$ cat src/rtl/rr_grant_encoder_pkg.sv
// Shared constants and state encoding for the round-robin grant encoder.
//   N_REQ : number of requesters (fixed at 8 to match the 3-bit index)
//   IDX_W : width of the binary grant index
//   state_e : arbiter FSM state (idle / grant held)
package rr_grant_encoder_pkg;

  localparam int unsigned N_REQ = 8;
  localparam int unsigned IDX_W = 3;

  typedef enum logic {
    StIdle  = 1'b0,
    StGrant = 1'b1
  } state_e;

endpackage

$ cat src/rtl/rr_pick.sv
// Combinational rotating-priority search.
//   req : request vector, bit k = requester k
//   ptr : highest-priority index; search order ptr, ptr+1, ... wrapping mod N_REQ
//   any : at least one request set
//   idx : first set request found in search order (ptr when none set)
module rr_pick
  import rr_grant_encoder_pkg::*;
(
  input  logic [N_REQ-1:0] req,
  input  logic [IDX_W-1:0] ptr,
  output logic             any,
  output logic [IDX_W-1:0] idx
);

  logic [IDX_W-1:0] k;

  // Walk from the lowest priority offset down so the nearest hit to ptr wins last.
  always_comb begin
    any = 1'b0;
    idx = ptr;
    k   = ptr;
    for (int i = N_REQ - 1; i >= 0; i--) begin
      k = ptr + IDX_W'(i);
      if (req[k]) begin
        any = 1'b1;
        idx = k;
      end
    end
  end

endmodule

$ cat src/rtl/rr_grant_encoder.sv
// Round-robin arbiter for 8 requesters producing a registered 3-bit grant index.
//   clk         : system clock, rising edge
//   rst         : synchronous active-high reset
//   req         : level-sensitive request lines
//   done        : single-cycle release pulse from the current owner
//   grant_idx   : registered index of the current owner
//   grant_valid : registered, high while grant_idx is owned
//   timeout     : registered single-cycle pulse after a forced release
module rr_grant_encoder
  import rr_grant_encoder_pkg::*;
#(
  parameter int unsigned MAX_HOLD = 16,
  parameter int unsigned HOLD_W   = 5
) (
  input  logic             clk,
  input  logic             rst,
  input  logic [N_REQ-1:0] req,
  input  logic             done,
  output logic [IDX_W-1:0] grant_idx,
  output logic             grant_valid,
  output logic             timeout
);

  localparam logic [HOLD_W-1:0] HoldLast = (MAX_HOLD == 0) ? '0 : HOLD_W'(MAX_HOLD - 1);

  state_e            state_q, state_d;
  logic [IDX_W-1:0]  ptr_q, ptr_d;
  logic [HOLD_W-1:0] hold_cnt_q, hold_cnt_d;
  logic [IDX_W-1:0]  grant_idx_q, grant_idx_d;
  logic              grant_valid_q, grant_valid_d;
  logic              timeout_q, timeout_d;

  logic [IDX_W-1:0]  pick_ptr;
  logic              pick_any;
  logic [IDX_W-1:0]  pick_idx;
  logic              hold_expired;
  logic              release_ev;

  assign hold_expired = (state_q == StGrant) && (MAX_HOLD != 0) && (hold_cnt_q == HoldLast);
  assign release_ev   = (state_q == StGrant) && (done || hold_expired);

  // While granted, search from the slot after the owner so a release re-arbitrates
  // with the rotated pointer in the same cycle.
  assign pick_ptr = (state_q == StGrant) ? grant_idx_q + IDX_W'(1) : ptr_q;

  rr_pick u_pick (
    .req (req),
    .ptr (pick_ptr),
    .any (pick_any),
    .idx (pick_idx)
  );

  always_comb begin
    state_d       = state_q;
    ptr_d         = ptr_q;
    hold_cnt_d    = hold_cnt_q;
    grant_idx_d   = grant_idx_q;
    grant_valid_d = grant_valid_q;
    // done wins over a coincident hold expiry, so no pulse in that case.
    timeout_d     = hold_expired && !done;

    unique case (state_q)
      StIdle: begin
        if (pick_any) begin
          state_d       = StGrant;
          grant_idx_d   = pick_idx;
          grant_valid_d = 1'b1;
          hold_cnt_d    = '0;
        end
      end
      StGrant: begin
        hold_cnt_d = hold_cnt_q + HOLD_W'(1);
        if (release_ev) begin
          ptr_d      = pick_ptr;
          hold_cnt_d = '0;
          if (pick_any) begin
            grant_idx_d = pick_idx;
          end else begin
            state_d       = StIdle;
            grant_valid_d = 1'b0;
          end
        end
      end
      default: state_d = StIdle;
    endcase
  end

  always_ff @(posedge clk) begin
    if (rst) begin
      state_q       <= StIdle;
      ptr_q         <= '0;
      hold_cnt_q    <= '0;
      grant_idx_q   <= '0;
      grant_valid_q <= 1'b0;
      timeout_q     <= 1'b0;
    end else begin
      state_q       <= state_d;
      ptr_q         <= ptr_d;
      hold_cnt_q    <= hold_cnt_d;
      grant_idx_q   <= grant_idx_d;
      grant_valid_q <= grant_valid_d;
      timeout_q     <= timeout_d;
    end
  end

  assign grant_idx   = grant_idx_q;
  assign grant_valid = grant_valid_q;
  assign timeout     = timeout_q;

endmodule

$ cat config.mk
export PLATFORM = asap7
export DESIGN_NAME = rr_grant_encoder
export DESIGN_NICKNAME = d
export VERILOG_FILES = /design/src/rtl/rr_grant_encoder_pkg.sv /design/src/rtl/rr_pick.sv /design/src/rtl/rr_grant_encoder.sv
export SDC_FILE = /design/constraint.sdc
export NUM_CORES = 1
export LEC_CHECK = 0
export ABC_CLOCK_PERIOD_IN_PS = 710
export BUFFER_PORTS_ARGS = -buffer_cell BUFx2_ASAP7_75t_R
export CORE_AREA = 1 1 9.4 9.6
export CORNER = BC
export DETAILED_ROUTE_END_ITERATION = 10
export DIE_AREA = 0 0 10.4 10.6
export GPL_ROUTABILITY_DRIVEN = 1
export PLACE_DENSITY_LB_ADDON = 0.15
export RECOVER_POWER = 25
export SETUP_SLACK_MARGIN = 40.0
export SLEW_MARGIN = 20
export SYNTH_ARGS = -nofsm -noshare
export SYNTH_HDL_FRONTEND = slang
export SYNTH_SLANG_ARGS = --single-unit
$ cat constraint.sdc
# times in ps, capacitances in fF
create_clock -name clk -period 710 [get_ports clk]
set_clock_uncertainty 5 [all_clocks]
set_input_delay 35.5 -clock clk [delete_from_list [all_inputs] [get_ports clk]]
set_output_delay 35.5 -clock clk [all_outputs]
set_load 1 [all_outputs]
==> results of run 1 <==
==> worst max-delay path, cell delays in order (launching register included) <==
cell and delay, ps:
DFFHQNx1 94, NAND2x1 49, OAI21x1 46, OA211x2 39, OA221x2 24, AO21x2 22, OR3x1 22, AOI22x1 14
AND3x1 22, OA31x2 19
==> worst min path at each step <==
stage                          endpoint  slack, ps  cells past startpoint
after detailed placement  hold_cnt_q[3]         33                      1
after floorplan           hold_cnt_q[3]         32                      1
after global placement    hold_cnt_q[3]         32                      1
final                     hold_cnt_q[1]         12                      2
after CTS                 hold_cnt_q[1]         12                      2
after global routing            state_q         12                      2
==> cell type report <==
type / instances / area (sq um) / area share
clock buffers: 3 / 0.219 / 0.00841
well taps: 62 / 1.81 / 0.0695
flip-flops and latches: 14 / 4.08 / 0.157
repair buffers: 15 / 1.09 / 0.0420
inverters: 16 / 0.700 / 0.0269
multi-input cells: 168 / 18.1 / 0.696
==> routing by layer <==
metal / up-vias / track usage / routed length (microns)
M2: 1031 / 0.145 / 229
M4: 6 / 0.0156 / 28
M7: - / 0 / 0
M3: 63 / 0.107 / 237
M5: 0 / 0.00885 / 5
M6: 0 / 0 / 0
M1: 782 / - / -
==> power breakdown <==
part	internal (mW)	total [mW]	switching [mW]
Combinational	0.0791	0.165	0.0859
Sequential	0.0362	0.0451	0.00891
Clock	0.00574	0.0149	0.00913
Total	0.121	0.225	0.104
==> flip-flops by register name, summed over array words and instances (netlist names) <==
signal       cells
grant_idx        3
grant_valid      1
hold_cnt_q       5
state_q          1
ptr_q            3
timeout          1
==> Yosys cell counts, types with 3 or more instances <==
cell type / n / share of area
AOI211x1: 3 / 0.022
NOR2x1: 13 / 0.048
OA211x2: 13 / 0.064
DFFHQNx1: 14 / 0.17
AO21x1: 19 / 0.070
AND2x2: 7 / 0.026
OAI21x1: 10 / 0.049
AND3x1: 12 / 0.044
OR2x2: 4 / 0.015
AO221x1: 4 / 0.025
OR4x1: 3 / 0.013
NOR3x1: 3 / 0.020
AOI21x1: 8 / 0.039
NAND2x1: 13 / 0.048
OA21x2: 14 / 0.060
NAND3x1: 3 / 0.020
INVx1: 16 / 0.030
OR3x1: 18 / 0.067
==> cell usage in the layout, fill, tap and decap left out, drive strengths merged, types with 4 or more instances in the layout <==
master   n
AND2     7
DFFHQN  14
NOR2    13
AO221    5
OA211   13
AND3    12
OR3     19
BUF     18
AO21    21
AOI21    8
INV     16
OR2      4
OAI21   10
OA21    14
NAND2   14
==> kinds of logic after synthesis <==
family,count (synthesis),synth area share
AND/OR/NAND/NOR,82,0.330
AO/OA/AOI/OAI,82,0.408
buffers and inverters,23,0.0617
flip-flops,14,0.173
XOR/XNOR,4,0.0277
==> impl_metrics.toml, run 1 <==
[finish]
fillers = 367
final_core_util = 0.371
final_layout_size_suffix_gt1_frac = 0.319
diodes = 0
final_nets = 229
syn_to_final_growth_pct = 9.99
final_cell_area_sq_um = 26.0
layout.cells.non_filler = 278

[routing]
first_iter_violations = 64
dr.pass1.iters = 3
vias = 1882
routedWlPerCell_microns = 1.80
drc = 0
totalWireLength_microns = 500
avgViaCountPerCell = 6.77
antenna_left = 0

[place]
hpwl_microns = 417
dpl_cell_area_sq_um = 25.8
dp_worst_setup_slack_ps = 339
gp_congestion = 0.529
place_inst = 275
portBuffers = 15

[power_and_ir_drop]
powerDensity_nw_per_um2 = 8650
finalPower_mw = 0.225
ir_drop_mv = 1.28
power_leakage_nw = 15.1

[clock_tree]
clkTransAtPathRegs_ps = 18
cts_setup_buffers = 0
root_buffer = "BUFx2"
cts_inserted_buffers = 3
holdBufCountCts = 0
cts_num_sinks = 14
cts_resized = 0
htree_levels = 1
clk_path_buf_depth = 2
cts_tree = "built"
clk_latency_ps = 31

[logic_synthesis]
synthesis.area_sq_um = 23.6
postSynthCellCount = 205
async_flop_share = 0
synth_nets = 216
ys.warnings.count = 1
synth.avg_cell_area_sq_um = 0.115
yosysSeqAreaShare = 0.173
synth_flop_cell = "DFFHQNx1"
yosysUniqueCellTypes = 38
ys_seq_elements = 14

[global_route]
grt_start_max_net_pins = 27
track_usage = 0.0573
first_global_vias = 1690
gr-total-overflow = 0
grt_pass1_wl_microns = 811

[status]
status = "finished, final reports clean"

[sta]
worst_pin_slew_ps = 156
fin_setup_tns_ps = 0
setup_violations = 0
maxSlewHeadroom = 0.513
fin_crit_ps = 373
rsz0062_at_grt = "false"
slew_viol_final = 0
fmax_mhz = 2680
fin_hold_ws_ps = 12.3
hold_viol_final = 0
timing.final.crit_share = 0.526
layout_setup_ws_ps = 337

[flow_run]
drv_cap = 0

[setup_path]
arrival_ps = 393
start_kind = "flip-flop"
cp-end-kind = "flip-flop"
crit_type = "reg2reg"
cp-startpoint = "state_q"
r2r_cells = 9
reg2reg_slack_ps = 337
r2r_start = "state_q"
cp_max_fo = 26
cp.required_ps = 729
cp-endpoint = "grant_idx[1]"
worstReg2RegEnd = "grant_idx[1]"

[floorplanning]
num_io_pins = 16
coreArea_sq_um = 70.1
placementRows = 31
start_util = 0.338
fp.dieW_microns = 10.4
die-area_sq_um = 110
die_h_microns = 10.6

[min_path]
holdCritStartpoint = "rst"
worstHoldPathType = "in2reg"
(Power assumes the default switching activity.)
==> inputs of run 2 (changes only) <==
--- a/config.mk
+++ b/config.mk
@@ -5,7 +5,7 @@
 export SDC_FILE = /design/constraint.sdc
 export NUM_CORES = 1
 export LEC_CHECK = 0
-export ABC_CLOCK_PERIOD_IN_PS = 710
+export ABC_CLOCK_PERIOD_IN_PS = 350
 export BUFFER_PORTS_ARGS = -buffer_cell BUFx2_ASAP7_75t_R
 export CORE_AREA = 1 1 9.4 9.6
 export CORNER = BC
==> constraint.sdc (replaced) <==
# times in ps, capacitances in fF
create_clock -name clk -period 350 [get_ports clk]
set_clock_uncertainty 5 [all_clocks]
set_input_delay 17.5 -clock clk [delete_from_list [all_inputs] [get_ports clk]]
set_output_delay 17.5 -clock clk [all_outputs]
set_load 1 [all_outputs]
==> run 2 against run 1 <==
  * First-iteration DRC count fell by 50%
  * Combinational power rose by 110%
  * Worst hold slack got worse by 6.8 ps
  * Critical path depth rose by 1
  * Global-route usage rose by 0.052 points
  * Sequential share of layout area fell by 0.33 points
  * Flip-flop and latch count did not move
  * Critical path type unchanged
==> impl_metrics.toml, run 2 (same netlist as run 1, synthesis figures left out) <==
[power_and_ir_drop]
power_leakage_nw = 15.6
finalPower_mw = 0.472
powerDensity_nw_per_um2 = 17700
ir_drop_mv = 2.45

[floorplanning]
die_h_microns = 10.6
num_io_pins = 16
die-area_sq_um = 110
placementRows = 31
fp.dieW_microns = 10.4
start_util = 0.338
coreArea_sq_um = 70.1

[global_route]
grt_pass1_wl_microns = 835
grt_start_max_net_pins = 17
first_global_vias = 1755
track_usage = 0.0578
gr-total-overflow = 0

[setup_path]
cp_max_fo = 16
arrival_ps = 321
reg2reg_slack_ps = 49
r2r_start = "state_q"
slowest_stage = "DFFHQNx2"
crit_type = "reg2reg"
crit_chain = "BUFx4f > OR2x2 > NAND2x2 > AOI211x1 > OA221x2 > AO21x2 > OR3x1 > AOI22x1 > AND3x1 > OA31x2"
cp-end-kind = "flip-flop"
worstReg2RegEnd = "grant_idx[1]"
max_stage_delay_ps = 56
r2r_cells = 10
start_kind = "flip-flop"
cp.required_ps = 370

[finish]
most-common-layout-cells = "20 x BUFx2, 19 x AO21x1, 18 x OR3x1"
layout.cells.non_filler = 285
regMostFlops = "hold_cnt_q"
final_nets = 235
diodes = 0
syn_to_final_growth_pct = 12.8
layout_commonest_cell = "BUFx2"
seq_area_sq_um = 4.10
largest_register_ff_count = 5
fillers = 378
multi_input_area_sq_um = 18.1
final_layout_size_suffix_gt1_frac = 0.345

[min_path]
min_to = "hold_cnt_q[1]"
whs_path_depth = 3
worstHoldPathType = "in2reg"
holdCritStartpoint = "rst"

[routing]
drc = 0
avgViaCountPerCell = 6.76
vias = 1927
first_iter_violations = 32
antenna_left = 0
routedWlPerCell_microns = 1.83
dr.pass1.iters = 4
totalWireLength_microns = 522

[sta]
rsz0062_at_grt = "false"
setup_violations = 0
maxSlewHeadroom = 0.805
worst_pin_slew_ps = 62.5
timing.final.crit_share = 0.860
slew_viol_final = 0
hold_viol_final = 0
fmax_mhz = 3320
fin_setup_tns_ps = 0
fin_crit_ps = 301

[place]
place_inst = 279
portBuffers = 15
gp_congestion = 0.523
hpwl_microns = 432

[status]
status = "finished, final reports clean"

[clock_tree]
cts_inserted_buffers = 3
cts_num_sinks = 14
cts_tree = "built"
clk_latency_ps = 32
cts_setup_buffers = 0
htree_levels = 1
clk_path_buf_depth = 2
clkTransAtPathRegs_ps = 20
root_buffer = "BUFx2"

[flow_run]
drv_cap = 0
## run 2: report_power, final
| group | switching, mW | total (mW) | internal [mW] |
|---|---|---|---|
| logic | 0.182 | 0.347 | 0.165 |
| registers | 0.0126 | 0.0860 | 0.0734 |
| clock network | 0.0205 | 0.0390 | 0.0184 |
## run 2: worst max path at each step
stage,start,to,cells after the start
floorplan,grant_idx[1],grant_idx[1],10
global placement,state_q,grant_idx[1],10
detailed placement,state_q,grant_idx[1],10
CTS,state_q,grant_idx[1],10
global route,state_q,grant_idx[1],10
finish,state_q,grant_idx[1],10
## run 2: metal layers
layer | vias to the layer above | share of wire | routed length (microns) | track usage
M4 | 8 | 0.048 | 25 | 0.0152
M6 | 0 | 0 | 0 | 0
M3 | 62 | 0.48 | 248 | 0.117
M5 | 0 | 0.011 | 6 | 0.00731
M7 | - | 0 | 0 | 0
M2 | 1062 | 0.46 | 241 | 0.138
M1 | 795 | - | - | -
## run 2: what timing repair did
item / in CTS / in global routing
hold buffers: 1 / 1
hold endpoints to repair: 3 / 1
resized for setup: 0 / 2
endpoints found under the setup margin: 0 / 1
## run 2: worst max-delay path: cells and delay by family (launching register included)
kind                   cells  cell delay (ps)
flip-flops                 1               56
buffers and inverters      1               27
AND/OR/NAND/NOR            4               93
AO/OA/AOI/OAI              5              110
## run 2: final cells by class
type,count,share of cell area
repair buffers,21,0.0607
clock buffers,4,0.0126
multi-input cells,168,0.679
well taps,62,0.0678
inverters,16,0.0262
flip-flops and latches,14,0.154
## run 2: through the flow
stage / worst slack [ps] / util / hold WS (ps) / instance area [sq um]
2_1_floorplan: 70.4 / - / 19.8 / 23.6
3_3_place_gp: 40.5 / 0.373 / 30.0 / 26.1
3_5_place_dp: 40.7 / 0.373 / 30.1 / 26.1
4_1_cts: 43.6 / 0.379 / 0.139 / 26.6
5_1_grt: 42.0 / 0.381 / 4.74 / 26.7
6_report: 49.2 / 0.381 / 5.52 / 26.7
==> inputs of run 3 (changes only) <==
--- a/config.mk
+++ b/config.mk
@@ -7,10 +7,10 @@
 export LEC_CHECK = 0
 export ABC_CLOCK_PERIOD_IN_PS = 350
 export BUFFER_PORTS_ARGS = -buffer_cell BUFx2_ASAP7_75t_R
-export CORE_AREA = 1 1 9.4 9.6
+export CORE_AREA = 1.2 1.2 9.6 9.8
 export CORNER = BC
 export DETAILED_ROUTE_END_ITERATION = 10
-export DIE_AREA = 0 0 10.4 10.6
+export DIE_AREA = 0 0 10.8 11
 export GPL_ROUTABILITY_DRIVEN = 1
 export PLACE_DENSITY_LB_ADDON = 0.15
 export RECOVER_POWER = 25
==> constraint.sdc (replaced) <==
# times in ps, capacitances in fF
create_clock -name clk -period 350 [get_ports clk]
set_clock_uncertainty 5 [all_clocks]
set_input_delay 70 -clock clk [delete_from_list [all_inputs] [get_ports clk]]
set_output_delay 70 -clock clk [all_outputs]
set_load 1 [all_outputs]
==> run 3 against run 2 <==
  * Global-route usage fell by 0.12 points
  * Non-clock buffer count fell by 3
  * Maximum frequency fell by 0.20%
  * Clock-buffer cell count did not move
  * Combinational power barely moved
  * First-iteration DRC count fell by 19%
  * Final area fell by 0.82%
  * Core utilization fell by 0.067 points
==> impl_metrics.toml, run 3 (same netlist as run 1, synthesis figures left out) <==
[status]
status = "finished, final reports clean"

[floorplanning]
start_util = 0.340
coreArea_sq_um = 69.6
die-area_sq_um = 119
die_h_microns = 11
num_io_pins = 16
placementRows = 31
fp.dieW_microns = 10.8

[clock_tree]
root_buffer = "BUFx2"
cts_resized = 0
cts_setup_buffers = 0
clk_latency_ps = 32
clk_path_buf_depth = 2
clkTransAtPathRegs_ps = 20
holdBufCountCts = 0
cts_num_sinks = 14
cts_tree = "built"
cts_inserted_buffers = 3
htree_levels = 1

[setup_path]
r2r_cells = 10
reg2reg_slack_ps = 49
cp-end-kind = "flip-flop"
cp-startpoint = "state_q"
crit_type = "reg2reg"
worstReg2RegEnd = "grant_idx[1]"
start_kind = "flip-flop"
r2r_start = "state_q"
arrival_ps = 322
cp_max_fo = 21
cp.required_ps = 371

[finish]
final_cell_area_sq_um = 26.4
seq_area_sq_um = 4.08
multi_input_area_sq_um = 18.1
final_layout_size_suffix_gt1_frac = 0.332
diodes = 0
layout.cells.non_filler = 282
syn_to_final_growth_pct = 11.8
final_core_util = 0.380
layout_commonest_cell = "AO21x1"
final_nets = 232
most-common-layout-cells = "19 x AO21x1, 18 x OR3x1, 18 x BUFx2"
fillers = 371
regMostFlops = "hold_cnt_q"
largest_register_ff_count = 5

[min_path]
whs_path_depth = 1
holdCritStartpoint = "hold_cnt_q[3]"
worstHoldPathType = "reg2reg"
min_to = "hold_cnt_q[3]"

[sta]
maxSlewHeadroom = 0.800
hold_viol_final = 0
slew_viol_final = 0
fin_crit_ps = 301
fin_hold_ws_ps = 33.0
worst_pin_slew_ps = 64.1
setup_violations = 0
fmax_mhz = 3320
rsz0062_at_grt = "false"
fin_setup_tns_ps = 0
timing.final.crit_share = 0.861

[routing]
drc = 0
first_iter_violations = 26
routedWlPerCell_microns = 1.89
vias = 1944
totalWireLength_microns = 534
dr.pass1.iters = 4
avgViaCountPerCell = 6.89
antenna_left = 0

[global_route]
track_usage = 0.0566
first_global_vias = 1778
gr-total-overflow = 0
grt_pass1_wl_microns = 867
grt_start_max_net_pins = 22

[place]
dpl_cell_area_sq_um = 26.1
portBuffers = 15
hpwl_microns = 442
gp_congestion = 0.554
place_inst = 278

[power_and_ir_drop]
powerDensity_nw_per_um2 = 17900
power_leakage_nw = 15.5
ir_drop_mv = 2.50

[flow_run]
drv_cap = 0
## run 3: final cells by class
type                    count  area share
flip-flops and latches     14       0.154
repair buffers             18      0.0535
inverters                  16      0.0265
multi-input cells         168       0.685
clock buffers               4      0.0127
well taps                  62      0.0684
## run 3: how the worst max path moves through the flow
stage / slack, ps / cells past startpoint / endpoint
floorplan: 70 / 10 / grant_idx[1]
global placement: 45 / 10 / grant_idx[1]
detailed placement: 46 / 10 / grant_idx[1]
CTS: 48 / 10 / grant_idx[1]
global route: 39 / 10 / grant_idx[1]
finish: 49 / 10 / grant_idx[1]
## run 3: critical path, cell delays in order, from the launching register on
cell and delay (ps):
DFFHQNx1 55, BUFx6f 28, NAND2x1 27, NAND2x2 21, OA211x2 33, OA221x2 24, AO21x2 22, OR3x1 22
AOI22x1 14, AND3x1 22, OA31x2 19
## run 3: per-layer routing
metal,GRT usage,vias to the layer above,wire [microns]
M4,0.0181,5,36
M3,0.113,75,268
M1,-,790,-
M5,0.00590,0,5
M2,0.136,1074,224
M7,0,-,0
M6,0,0,0
## run 3: power breakdown
group / leakage, nW / internal (mW) / switching, mW
logic: 13.0 / 0.164 / 0.182
clock network: 0.217 / 0.0185 / 0.0215
registers: 2.26 / 0.0733 / 0.0136
total: 15.5 / 0.256 / 0.217
## run 3: metrics by stage
step | setup WS [ps] | total power [mW]
4_1_cts | 48.3 | 0.474
2_1_floorplan | 70.4 | 0.400
6_report | 48.6 | 0.473
3_3_place_gp | 44.9 | 0.438
3_5_place_dp | 45.5 | 0.435
5_1_grt | 38.6 | 0.492
